**src/rtl/dbg_cmd_frontend.sv**
```systemverilog
// Host byte-stream front end for the debug module: assembles cmd/addr/data frames from RX bytes,
// sequences the cmd/ready handshake with timeouts, and answers with an echo, read data or an error byte.
module dbg_cmd_frontend #(
  parameter int unsigned TIMEOUT_CYCLES = 1000000,
  parameter logic [7:0]  ERR_BYTE       = 8'hEE
) (
  input  logic        clk,
  input  logic        rst_i,
  input  logic [7:0]  rx_data_i,
  input  logic        rx_valid_i,
  output logic        rx_ready_o,
  output logic [7:0]  tx_data_o,
  output logic        tx_valid_o,
  input  logic        tx_ready_i,
  output logic [7:0]  dbg_cmd_o,
  output logic [31:0] dbg_addr_o,
  output logic [31:0] dbg_data_o,
  input  logic [31:0] dbg_data_i,
  input  logic        dbg_ready_i,
  output logic        err_o
);

  localparam int unsigned   TW      = $clog2(TIMEOUT_CYCLES + 1);
  localparam logic [TW-1:0] TMO_MAX = TW'(TIMEOUT_CYCLES);

  typedef enum logic [2:0] {
    S_IDLE,
    S_RX_ADDR,
    S_RX_DATA,
    S_ISSUE,
    S_WAIT,
    S_TX
  } state_e;

  state_e        state_q, state_d;
  logic [7:0]    cmd_q, cmd_d;
  logic [31:0]   addr_q, addr_d;
  logic [31:0]   data_q, data_d;
  logic [1:0]    byte_cnt_q, byte_cnt_d;
  logic [39:0]   tx_buf_q, tx_buf_d;
  logic [2:0]    tx_cnt_q, tx_cnt_d;
  logic [TW-1:0] tmo_q, tmo_d;

  logic          rx_fire;
  logic          tmo_hit;
  logic [31:0]   addr_ins;
  logic [31:0]   data_ins;

  assign rx_ready_o = (state_q == S_IDLE) || (state_q == S_RX_ADDR) || (state_q == S_RX_DATA);
  assign rx_fire    = rx_valid_i & rx_ready_o;
  assign tmo_hit    = (tmo_q == TMO_MAX);
  assign dbg_addr_o = addr_q;
  assign dbg_data_o = data_q;

  // Incoming byte lands in the lane selected by the byte counter (fields arrive LSB first).
  genvar gi;
  generate
    for (gi = 0; gi < 4; gi++) begin : g_lane
      assign addr_ins[8*gi +: 8] = (byte_cnt_q == 2'(gi)) ? rx_data_i : addr_q[8*gi +: 8];
      assign data_ins[8*gi +: 8] = (byte_cnt_q == 2'(gi)) ? rx_data_i : data_q[8*gi +: 8];
    end
  endgenerate

  always_comb begin
    state_d    = state_q;
    cmd_d      = cmd_q;
    addr_d     = addr_q;
    data_d     = data_q;
    byte_cnt_d = byte_cnt_q;
    tx_buf_d   = tx_buf_q;
    tx_cnt_d   = tx_cnt_q;
    tx_valid_o = 1'b0;
    tx_data_o  = 8'h00;
    dbg_cmd_o  = 8'h00;
    err_o      = 1'b0;

    case (state_q)
      S_IDLE: begin
        if (rx_valid_i) begin
          cmd_d      = rx_data_i;
          addr_d     = 32'h0;
          data_d     = 32'h0;
          byte_cnt_d = 2'd0;
          if (rx_data_i[7]) begin
            state_d = S_RX_ADDR;
          end else if (rx_data_i[6]) begin
            state_d = S_RX_DATA;
          end else if (rx_data_i == 8'h00) begin
            tx_buf_d = {32'h0, rx_data_i};
            tx_cnt_d = 3'd1;
            state_d  = S_TX;
          end else begin
            state_d = S_ISSUE;
          end
        end
      end

      S_RX_ADDR: begin
        if (rx_valid_i) begin
          addr_d     = addr_ins;
          byte_cnt_d = byte_cnt_q + 2'd1;
          if (byte_cnt_q == 2'd3) begin
            state_d = cmd_q[6] ? S_RX_DATA : S_ISSUE;
          end
        end else if (tmo_hit) begin
          err_o   = 1'b1;
          state_d = S_IDLE;
        end
      end

      S_RX_DATA: begin
        if (rx_valid_i) begin
          data_d     = data_ins;
          byte_cnt_d = byte_cnt_q + 2'd1;
          if (byte_cnt_q == 2'd3) begin
            state_d = S_ISSUE;
          end
        end else if (tmo_hit) begin
          err_o   = 1'b1;
          state_d = S_IDLE;
        end
      end

      S_ISSUE: begin
        if (dbg_ready_i) begin
          dbg_cmd_o = cmd_q;
          state_d   = S_WAIT;
        end else if (tmo_hit) begin
          err_o    = 1'b1;
          tx_buf_d = {32'h0, ERR_BYTE};
          tx_cnt_d = 3'd1;
          state_d  = S_TX;
        end
      end

      S_WAIT: begin
        // Completion drops cmd in the same cycle so the debug module never sees it twice.
        if (dbg_ready_i) begin
          if (cmd_q[7:6] == 2'b10) begin
            tx_buf_d = {dbg_data_i, cmd_q};
            tx_cnt_d = 3'd5;
          end else begin
            tx_buf_d = {32'h0, cmd_q};
            tx_cnt_d = 3'd1;
          end
          state_d = S_TX;
        end else if (tmo_hit) begin
          err_o    = 1'b1;
          tx_buf_d = {32'h0, ERR_BYTE};
          tx_cnt_d = 3'd1;
          state_d  = S_TX;
        end else begin
          dbg_cmd_o = cmd_q;
        end
      end

      S_TX: begin
        tx_valid_o = 1'b1;
        tx_data_o  = tx_buf_q[7:0];
        if (tx_ready_i) begin
          tx_buf_d = {8'h00, tx_buf_q[39:8]};
          tx_cnt_d = tx_cnt_q - 3'd1;
          if (tx_cnt_q == 3'd1) begin
            state_d = S_IDLE;
          end
        end
      end

      default: state_d = S_IDLE;
    endcase

    if (rx_fire || (state_d != state_q)) begin
      tmo_d = '0;
    end else if (!tmo_hit) begin
      tmo_d = tmo_q + TW'(1);
    end else begin
      tmo_d = tmo_q;
    end
  end

  always_ff @(posedge clk) begin
    if (rst_i) begin
      state_q    <= S_IDLE;
      cmd_q      <= 8'h00;
      addr_q     <= 32'h0;
      data_q     <= 32'h0;
      byte_cnt_q <= 2'd0;
      tx_buf_q   <= 40'h0;
      tx_cnt_q   <= 3'd0;
      tmo_q      <= '0;
    end else begin
      state_q    <= state_d;
      cmd_q      <= cmd_d;
      addr_q     <= addr_d;
      data_q     <= data_d;
      byte_cnt_q <= byte_cnt_d;
      tx_buf_q   <= tx_buf_d;
      tx_cnt_q   <= tx_cnt_d;
      tmo_q      <= tmo_d;
    end
  end

endmodule

```
**config.mk**
```make
export PLATFORM = asap7
export DESIGN_NAME = dbg_cmd_frontend
export DESIGN_NICKNAME = d
export VERILOG_FILES = /design/src/rtl/dbg_cmd_frontend.sv
export SDC_FILE = /design/constraint.sdc
export NUM_CORES = 1
export LEC_CHECK = 0
export BUFFER_PORTS_ARGS = -buffer_cell BUFx2_ASAP7_75t_R
export CAP_MARGIN = 15
export CORE_ASPECT_RATIO = 0.7
export CORE_MARGIN = 1.5
export CORE_UTILIZATION = 35
export CORNER = WC
export DETAILED_ROUTE_END_ITERATION = 8
export GPL_TIMING_DRIVEN = 0
export PLACE_DENSITY_LB_ADDON = 0.15
export SYNTH_ARGS = -nofsm -noshare
export SYNTH_HDL_FRONTEND = slang
export SYNTH_SLANG_ARGS = --single-unit
```
**constraint.sdc**
```tcl
# times in ps, capacitances in fF
create_clock -name clk -period 740 [get_ports clk]
set_clock_uncertainty 20 [all_clocks]
set_input_delay 37 -clock clk [delete_from_list [all_inputs] [get_ports clk]]
set_output_delay 37 -clock clk [all_outputs]
set_load 2 [all_outputs]
```
; Yosys cells after proc, flatten, opt, wreduce, memory -nomap -nowiden
; Index checks and enable logic that the tools add are counted.
[word_totals]
register_bits = 140
in_bits = 45
out_inout_bits = 83
wordCells = 128
[classes]
n_addsub = 3
eq_ne = 29
mux = 57
n_bitwise = 1
reduce_logical = 24
[op_table]
columns = operator, n
row1 = 40-bit two-way mux, 9
row2 = 40-bit one-hot mux with 4 select lines, 1
row3 = 32-bit one-hot mux with 2 select lines, 2
row4 = 3-bit two-way mux, 23
row5 = 32-bit two-way mux, 2
row6 = 8-bit two-way mux, 8
row7 = 4-bit AND reduction, 8
row8 = "20-bit by 1-bit adder with 20-bit output, second input constant", 1
row9 = "20-bit == test, second input constant", 1
row10 = "2-bit by 1-bit != test with 1-bit output, second input constant", 10
row11 = 3-bit one-hot mux with 6 select lines, 1
row12 = 8-bit one-hot mux with 2 select lines, 1
row13 = "2-bit != test, second input constant", 7
row14 = 3-bit one-hot mux with 4 select lines, 1
row15 = 8-bit zero test, 1
row16 = 7-bit AND reduction, 1
row17 = "2-bit == test, second input constant", 3
row18 = "3-bit by 1-bit == test with 1-bit output, second input constant", 2
row19 = "3-bit by 2-bit == test with 1-bit output, second input constant", 2
row20 = "3-bit == test, second input constant", 2
row21 = 2-bit nonzero test, 3
row22 = 2-bit OR reduction, 3
row23 = 1-bit two-way mux, 5
row24 = 2-bit two-way mux, 2
row25 = other kinds (13), 15

; Longest topological paths before layout
; Gate-level depths: netlist (run 1).
[logic_depth]
ltp_word = 9
ltp_mapped = 9
ltp_nobuf = 7

; Worst setup path before layout (run 1)
; OpenSTA, ideal clock, no wires.
[synth_path]
path_kind = register to register
from = register tmo_q[3]
to = register tmo_q[14]
setup_ps = 29.1
t_arrival_ps = 536.6
required_time_ps = 690.9
slack_ps = 154.3
stages_incl_launch_ff = 9
n_path_buf = 1
period_less_slack_ps = 585.7
cell_sequence = DFFHQNx1 OR5x2 OR4x1 BUFx6f OR4x2 OR3x1 OR2x2 XNOR2x1 AND3x2
[synth_between]
elab_chain_len = 7
elab_cells_between_ends = 12
cone_classes = 1 x add/sub / 2 x eq/ne / 7 x mux / 2 x reduce/logical
[synth_lines]
columns = element, line_no
row1 = from (decl), 42  ; logic [TW-1:0] tmo_q, tmo_d;
row2 = from (signal assigned), 199  ; tmo_q <= tmo_d;
row3 = 20-bit == test, 51  ; assign tmo_hit = (tmo_q == TMO_MAX);
row4 = 3-bit two-way mux (on tied branches) (2 in a row), -
row5 = 3-bit one-hot mux with 6 select lines, 77  ; case (state_q)
row6 = 3-bit != test, 172  ; if (rx_fire || (state_d != state_q)) begin
row7 = 1-bit logical OR, 172
row8 = 2-bit OR reduction (no line), -
; Several ways; a longest one is shown, not always the timed one.
; A chain may end at the register's enable or synchronous reset.

; Worst setup path in the final report (run 1)
[layout_path]
from = register tmo_q[8]
to = output dbg_cmd_o[7]
[layout_between]
elab_chain_len = 4
[layout_lines]
columns = element, line_no
row1 = 20-bit == test, 51
row2 = 8-bit two-way mux, 147  ; end else if (tmo_hit) begin
row3 = 8-bit two-way mux, 138  ; if (dbg_ready_i) begin
row4 = 8-bit one-hot mux with 2 select lines, 77
row5 = to (decl), 15  ; output logic [7:0] dbg_cmd_o,
; Every way passes these cells.

==> results of run 1 <==
-- power groups by stage --
stage / registers (mW) / logic, mW / clock network (mW)
global route: 0.198 / 0.0907 / 0.178
floorplan: 0.202 / 0.0598 / 0
finish: 0.198 / 0.0856 / 0.170
global placement: 0.204 / 0.0785 / 0
detailed placement: 0.204 / 0.0787 / 0
CTS: 0.198 / 0.0860 / 0.172
-- worst min-delay path, cell delays in order --
cell,delay [ps]
BUFx2,23
BUFx2,26
BUFx2,26
INVx1,11
OA222x2,33
NOR2x1,13
-- synthesized netlist by cell type (2+ instances only) --
library cell	instances	area share (%)
AND2x2	63	5.4
AND3x1	15	1.3
AND4x1	15	1.5
AND4x2	4	0.45
AND5x1	5	0.57
AO21x1	40	3.4
AO221x1	4	0.57
AO32x1	2	0.23
AOI21x1	6	0.68
AOI221x1	4	0.79
BUFx2	96	6.8
BUFx3	2	0.17
DFFHQNx1	140	40
INVx1	124	5.3
NAND2x1	70	6.0
NOR2x1	75	6.4
OA211x2	55	6.2
OA21x2	2	0.20
OA222x2	24	4.1
OA22x2	4	0.57
OAI21x1	17	1.9
OAI22x1	11	1.6
OR2x2	6	0.51
OR3x1	23	2.0
OR4x1	6	0.60
OR5x1	2	0.23
XNOR2x2	4	0.62
XOR2x2	3	0.47
-- registers in the layout (all words and copies together), names as in the netlist --
| signal | count |
|---|---|
| byte_cnt_q | 2 |
| tx_cnt_q | 3 |
| dbg_addr_o | 32 |
| cmd_q | 8 |
| tmo_q | 20 |
| tx_buf_q | 40 |
| dbg_data_o | 32 |
| state_q | 3 |
-- final cells by class --
cell class	instances	area, um2
clock buffers	24	4.33
multi-input cells	472	49.2
flip-flops and latches	140	40.8
clock inverters	8	0.875
inverters	124	5.42
fillers	1532	160
plain buffers	99	7.32
repair buffers	228	16.6
well taps	104	3.03
-- layer usage --
metal / vias to the layer above / part of all wire [%] / global-route usage, %
M1: 3245 / - / -
M2: 4380 / 46 / 19.7
M3: 367 / 44 / 14.1
M4: 99 / 6.7 / 2.46
M5: 0 / 3.3 / 1.92
M6: 0 / 0 / 0
M7: - / 0 / 0
-- repair_timing --
item / CTS / global route
hold buffers: 102 / 1
setup endpoints to repair: 0 / 0
setup buffers: 0 / 0
endpoints found under the hold margin: 54 / 1
-- path summary, 6_finish.rpt --
kind                                     from      endpoint  slack (ps)
worst max-delay path                 tmo_q[8]  dbg_cmd_o[7]         102
worst min-delay path            dbg_data_i[7]  tx_buf_q[15]           5
worst max register to register     state_q[0]      tmo_q[0]         116
worst min register to register    tx_buf_q[2]   tx_buf_q[2]          70
-- kinds of logic (layout without fill, tap and decap cells) --
| logic type | count (synthesis) | in the layout | share of synthesized area, % |
|---|---|---|---|
| simple gates | 290 | 290 | 25.6 |
| buf+inv | 223 | 483 | 12.4 |
| compound gates | 173 | 173 | 20.9 |
| flops | 140 | 140 | 39.7 |
| xor+xnor | 8 | 8 | 1.26 |
| fa+ha+maj | 1 | 1 | 0.128 |
-- metrics by stage --
step	utilization, %	setup WS, ps
after CTS	44.4	96.4
after floorplan	-	154
after detailed placement	40.0	125
final	44.4	102
after global placement	40.0	125
after global routing	44.4	75.8
-- layout by cell type, fill, tap and decap left out, drive strengths merged, types with 3 or more instances in the layout --
cell type and instances:
AND4 19, OR4 7, DFFHQN 140, AND3 16, AOI21 6, AND2 63, XOR2 3, OA222 24
AO221 4, OR5 3, OAI22 11, BUF 351, AOI221 4, NAND2 70, OA211 55, AO21 40
OAI21 17, AND5 5, XNOR2 5, OR2 7, INV 131, NOR2 75, OA22 4, OR3 23
==> metrics.txt, run 1 <==
total negative setup slack 0 ps; Worst path max stage delay 114 ps; ant diodes 0; pwr dens 3550 nW/um2; Buf+Inv Stages, Crit Path 2; CP Cell Sequence AND4x1 -> AND5x1 -> AO31x2 -> OA22x2 -> BUFx2 -> NOR2x1 -> BUFx2; CP max FO 8; core area between 200 and 300 um2; die width 23.5 um; outcome completed; CP most frequent cell BUFx2; Final nets 1,127; Yosys warning count 1; sequential power share ~44%; Worst Hold Class in2reg; DP HPWL 1.94 mm; Psw ~0.12 mW; crit path DAT 581 ps; Worst-path clk slew 25 ps; Worst Path Required ~700 ps; post-route DRC violation count 0; Logic pwr share 18.9%; CTS HTree Levels 4; Finished Cell Area 128 um2; syn avg cell area ~0.12 um2; worst-skew pair later-pin latency 127 ps; Die Height 17.3 um; WS Path Type reg2out; clk buf depth 2; row count 52; Crit. End Element primary output; # resized after CTS 0; vias per inst 6.75; LEAKAGE 1730 nW; CP delay by family, top simple AND/OR/NAND/NOR gates; largest net degree at the start of global routing 17; gr usage total 7.82%; fin crit period 638 ps; RSZ-0062 raised after global routing no; Power Total about 0.45 mW; CTS tree built; Port Buffers 125; root buf cell BUFx4; hold path cells 6; total CTS buffers 17; Critical Path Start Type register; Initial Util 35.8%; hold slack final 4.62 ps; Iteration-0 DRC Markers 182; Peak VDD IR 1.31 mV; max-cap viol count 0; Routed Antenna Nets 0; Mapped Nets 880; GPL Wtd Cong 0.558; FF-to-FF path depth 9; Clock Sinks 140; Max Fclk approximately 1600 MHz; Unique masters post-synth 41; logic depth of the worst path, buffers included 7; share of layout cells above drive strength 1 48.5%; final setup vio count 0; DR WL/cell 2.22 um; vias in the first global route approximately 7,400; M4 wire length 178 um; ys flop type DFFHQNx1; Syn Inst Count ~840; drt total wl 2.67 mm; WL M2 around 1.2 mm; post-synthesis cell area 103 um2; max-slew violation count 0; Rel. slew slack 60.6%; Crit-path slowest cell DFFHQNx1; area added between synthesis and finish 24.2%; post-place instance area 115 um2; Non-Filler Instances 1,199; first-pass GRT wire length 4.01 mm; clock share of power 37.4%; Pint 0.329 mW; routed wl M3 1.16 mm; # IOs 128; dpl cells 1,064; sequential element share of the synthesized area 39.7%; Worst-Margin Slew 126 ps; Async S/R FF share, synth 0%; grt total ovfl 0; via count 8,091; Seq cells post-synth 140; final-report hold violation count 0; sw frac a little over a quarter; Final period util a little under nine tenths; Die ar. 407 um2; TritonRoute pass-1 iters 4
Power figures use the tool's default switching activity.
==> run 2, diff against run 1 <==
--- a/config.mk
+++ b/config.mk
@@ -8,7 +8,7 @@
 export BUFFER_PORTS_ARGS = -buffer_cell BUFx2_ASAP7_75t_R
 export CAP_MARGIN = 15
 export CORE_ASPECT_RATIO = 0.7
-export CORE_MARGIN = 1.5
+export CORE_MARGIN = 0.75
 export CORE_UTILIZATION = 35
 export CORNER = WC
 export DETAILED_ROUTE_END_ITERATION = 8
==> run 2 against run 1 <==
Net effect:
- maximum frequency shrank 0.64%
- global-route usage grew 1.1 points
- sequential power is essentially flat
- worst setup slack lost 4.1 ps
- cell count grew 0.42%
- register-to-register slack is essentially flat
- hold slack gained 0.14 ps
- non-clock buffer count grew 5
- clock power grew 7%
- flip-flop and latch count is the same
- sequential share of layout area shrank 0.16 points
- combinational power is essentially flat
- critical path type unchanged
- critical endpoint is now dbg_cmd_o[5]
==> metrics.txt, run 2 (synthesized netlist as in run 1, its figures left out) <==
outcome completed; DR WL/cell 2.11 um; Worst path max stage delay 80 ps; clk buf depth 2; Critical Path Start Type register; Port Buffers approximately 130; routed wl M3 1.05 mm; Clock Sinks 140; TritonRoute pass-1 iters 4; Iteration-0 DRC Markers 212; CP Cell Sequence BUFx2 -> INVx1 -> NAND2x1 -> BUFx2 -> OA22x2 -> BUFx2 -> NOR2x1 -> BUFx2; commonest non-fill, non-tap cells in the layout BUFx2 (330), DFFHQNx1 (140), INVx1 (124), NOR2x1 (75), NAND2x1 (70); GPL Wtd Cong 0.561; post-route DRC violation count 0; DP HPWL ~1.8 mm; Crit-path slowest cell DFFHQNx1; via count ~8,000; share of layout cells above drive strength 1 between 40% and 50%; WL M2 1.23 mm; max-slew violation count 0; Die ar. 348 um2; post-place instance area 115 um2; setup slack at placement 130 ps; Largest Register tx_buf_q; final-report hold violation count 0; Max Fclk approximately 1600 MHz; Final period util 86.8%; WS Path Type reg2out; Sequential Area 40.8 um2; worst-skew pair later-pin latency 129 ps; commonest non-fill, non-tap cell in the layout BUFx2; CTS tree built; CP most frequent cell BUFx2; largest net degree at the start of global routing 17; Worst Path Required 683 ps; CP max FO 10; first-pass GRT wire length 3.85 mm; root buf cell BUFx4; Crit. End Element primary output; vias per inst 6.70; Rel. slew slack about three fifths; Buf+Inv Stages, Crit Path 5; hold slack final 4.76 ps; Worst Hold Class in2reg; M4 wire length 181 um; Worst-path clk slew between 20 and 25 ps; fin crit period between 600 and 700 ps; Worst-Margin Slew between 100 and 150 ps; Fillers ~1,500; drt total wl 2.55 mm; die width 22.0 um; gr usage total between 8 and 9%; Routed Antenna Nets 0; Finished Cell Area 128 um2; core area 287 um2; final setup vio count 0; final core utilization 44.6%; RSZ-0062 raised after global routing no; crit path DAT between 500 and 600 ps; Initial Util 35.8%; total CTS buffers 17; row count 52; vias in the first global route 7,302; grt total ovfl 0; CP delay by family, top buffers and inverters; LEAKAGE ~1700 nW; # IOs 128; total negative setup slack 0 ps; pwr dens ~3600 nW/um2; ant diodes 0; Die Height 15.8 um; max reg flops 40; final setup margin 97.6 ps; max-cap viol count 0; CTS HTree Levels 4; area added between synthesis and finish 24.8%; Peak VDD IR 1.37 mV; area taken by multi-input logic gates 49.2 um2; Final nets 1,132
==> run 2: changes by cell type in the layout (fill, tap and decap cells not counted) <==
| cell | previous run | this run |
|---|---|---|
| INVx6 | 1 | 2 |
| BUFx2 | 328 | 330 |
| BUFx10 | 16 | 18 |
| INVx3 | 6 | 2 |
| INVx5 | 0 | 1 |
| CKINVDCx5p33 | 1 | 0 |
| BUFx4f | 2 | 6 |
==> run 2: where the power goes <==
group	switching (mW)	leakage (nW)	total (mW)	internal, mW
combinational	0.0421	1270	0.0856	0.0422
sequential	0.00756	364	0.198	0.190
clock	0.0726	108	0.182	0.110
total	0.122	1740	0.466	0.341
==> run 2: cell type report <==
type,instances,share of cell area [%]
multi-input combinational,472,38.4
sequential,140,31.8
timing repair buffer,233,13.2
buffer,99,5.71
inverter,124,4.23
clock buffer,27,3.89
tap,104,2.36
clock inverter,5,0.375
==> run 2: what timing repair did <==
item / in CTS / in global routing
endpoints found under the hold margin: 58 / 3
hold buffers: 105 / 3
setup buffers: 0 / 0
gates resized for setup: 0 / 0
==> run 2: worst reg2reg max path, stage delays in order, from the launching register on <==
cell,delay (ps)
DFFHQNx1,112
INVx1,53
AND3x1,34
BUFx2,44
OA211x2,67
OR4x1,65
OR4x1,61
AO33x2,69
BUFx2,52
AND4x2,40
==> run 2: layer usage <==
metal / up-vias / GRT usage [%] / part of all wire (%)
M1: 3255 / - / -
M2: 4335 / 23.9 / 48
M3: 388 / 15.1 / 41
M4: 85 / 2.69 / 7.1
M5: 0 / 2.15 / 3.2
M6: 0 / 0 / 0
M7: - / 0 / 0
==> run 2: stage by stage <==
stage          cells  total power, mW
4_1_cts         1201            0.468
6_report        1204            0.466
3_3_place_gp    1064            0.282
2_1_floorplan    835            0.262
5_1_grt         1204            0.479
3_5_place_dp    1064            0.282
==> run 2: worst paths after layout <==
| path | slack, ps | depth (start not counted) | end | from |
|---|---|---|---|---|
| min reg2reg | 73 | 1 | tx_buf_q[2] | tx_buf_q[2] |
| max | 98 | 8 | dbg_cmd_o[5] | state_q[2] |
| min | 5 | 6 | tx_buf_q[17] | dbg_data_i[9] |
| max reg2reg | 116 | 9 | tmo_q[4] | state_q[0] |
==> run 3, diff against run 2 <==
--- a/config.mk
+++ b/config.mk
@@ -14,6 +14,7 @@
 export DETAILED_ROUTE_END_ITERATION = 8
 export GPL_TIMING_DRIVEN = 0
 export PLACE_DENSITY_LB_ADDON = 0.15
+export REMOVE_ABC_BUFFERS = 1
 export SYNTH_ARGS = -nofsm -noshare
 export SYNTH_HDL_FRONTEND = slang
 export SYNTH_SLANG_ARGS = --single-unit
==> run 3 against run 2 <==
Net effect:
- hold slack better by 0.44 ps
- sequential share of layout area is 1.2 points higher
- routed wire length is 8.8% lower
- cell count is 6.5% lower
- critical path depth is 2 higher
- flip-flop and latch count stayed put
- power is 3.3% lower
- global-route usage is 0.79 points lower
- largest power group unchanged
==> metrics.txt, run 3 (synthesized netlist as in run 1, its figures left out) <==
# IOs 128; final-report hold violation count 0; ant diodes 0; FF-to-FF path depth 10; RSZ-0062 raised after global routing no; post-CTS setup buffers 0; Final period util 97.6%; Sequential Area 40.8 um2; outcome completed; WS Path Type reg2reg; Critical Path Start Type register; crit path DAT 818 ps; Die ar. 348 um2; fin crit period 722 ps; worst-skew pair later-pin latency between 100 and 150 ps; vias in the first global route 7,009; r2r setup slk 18 ps; Iteration-0 DRC Markers roughly 160; commonest non-fill, non-tap cell in the layout BUFx2; Power Total 0.450 mW; Worst-path clk slew 23 ps; crit path to tx_buf_q[22]; Die Height 15.8 um; vias per inst 6.90; core area 287 um2; Non-Filler Instances 1,126; Worst Hold Class in2reg; Fillers approximately 1,500; pwr dens about 3600 nW/um2; FF-to-FF End tx_buf_q[22]; area taken by multi-input logic gates between 40 and 50 um2; Routed Antenna Nets 0; post-route DRC violation count 0; Rel. slew slack 15.1%; Crit. End Element register; total CTS buffers 17; DP HPWL 1.57 mm; CTS HTree Levels 4; via count slightly below 8,000; CP max FO 12; max reg flops 40; final setup vio count 0; clk buf depth 2; CTS tree built; Peak VDD IR 1.22 mV; Worst-Margin Slew 272 ps; DR WL/cell ~2.1 um; gr usage total 8.13%; Finished Cell Area roughly 120 um2; TritonRoute pass-1 iters 4; Clock Sinks between 100 and 150; share of layout cells above drive strength 1 45.1%; total negative setup slack 0 ps; GPL Wtd Cong 0.538; max-slew violation count 0; row count 52; final core utilization 43.0%; Worst Path Required 836 ps; Reg2Reg Launch Point state_q[2]; Max Fclk 1380 MHz; Crit. Startpoint state_q[2]; die width 22.0 um; Initial Util 35.8%; dpl cells 978; LEAKAGE 1670 nW; Port Buffers 127; grt total ovfl 0; area added between synthesis and finish 20.2%; first-pass GRT wire length 3.56 mm; largest net degree at the start of global routing 45; commonest non-fill, non-tap cells in the layout BUFx2 (244), DFFHQNx1 (139), INVx1 (123), NOR2x1 (75), NAND2x1 (70); Final nets 1,054; root buf cell BUFx4; Largest Register tx_buf_q; max-cap viol count 0; drt total wl 2.32 mm; post-place instance area 110 um2
==> run 3: cell type report <==
| class | instances | area share [%] |
|---|---|---|
| well taps | 104 | 2.45 |
| flip-flops and latches | 140 | 33.1 |
| multi-input cells | 472 | 39.8 |
| inverters | 124 | 4.41 |
| clock buffers | 25 | 3.78 |
| clock inverters | 7 | 0.472 |
| repair buffers | 254 | 16.0 |
==> run 3: worst max-delay path, cell delays in order (launching register included) <==
cell	delay (ps)
DFFHQNx1	140
INVx1	71
NAND2x1	97
OR2x2	73
OR3x1	82
BUFx6f	59
BUFx6f	35
BUFx6f	30
OA222x2	51
NOR2x1	16
BUFx2	32
==> run 3: routing by layer <==
metal / vias to the layer above / track usage (%) / wire (um)
M1: 3099 / - / -
M2: 4237 / 21.3 / 1110
M3: 343 / 14.0 / 970
M4: 87 / 2.53 / 162
M5: 0 / 2.20 / 79
M6: 0 / 0 / 0
M7: - / 0 / 0
==> run 3: how the worst min path moves through the flow <==
stage                         startpoint           end  depth (start not counted)
after floorplan                    rst_i    state_q[1]                          1
after global placement       tx_buf_q[5]   tx_buf_q[5]                          1
after detailed placement     tx_buf_q[3]   tx_buf_q[3]                          1
after CTS                 dbg_data_i[12]  tx_buf_q[20]                          6
after global routing      dbg_data_i[16]  tx_buf_q[24]                          6
final                      dbg_data_i[1]   tx_buf_q[9]                          6
==> run 3: metrics by stage <==
stage / hold WS [ps] / worst slack [ps]
floorplan: 8.32 / 24.2
global placement: 68.1 / -218
detailed placement: 67.1 / -40.5
CTS: 0.124 / 18.7
global route: 0.446 / 4.85
finish: 5.20 / 17.6
==> run 3: repair_timing <==
action	in CTS	in global routing
endpoints found under the hold margin	97	3
endpoints found under the setup margin	44	10
resized for setup	1	1
hold buffers	113	3
==> run 3: report_power, final <==
group	internal, mW	switching (mW)	total (mW)
registers	0.190	0.00791	0.198
logic	0.0363	0.0385	0.0760
clock network	0.104	0.0723	0.176
total	0.330	0.119	0.450
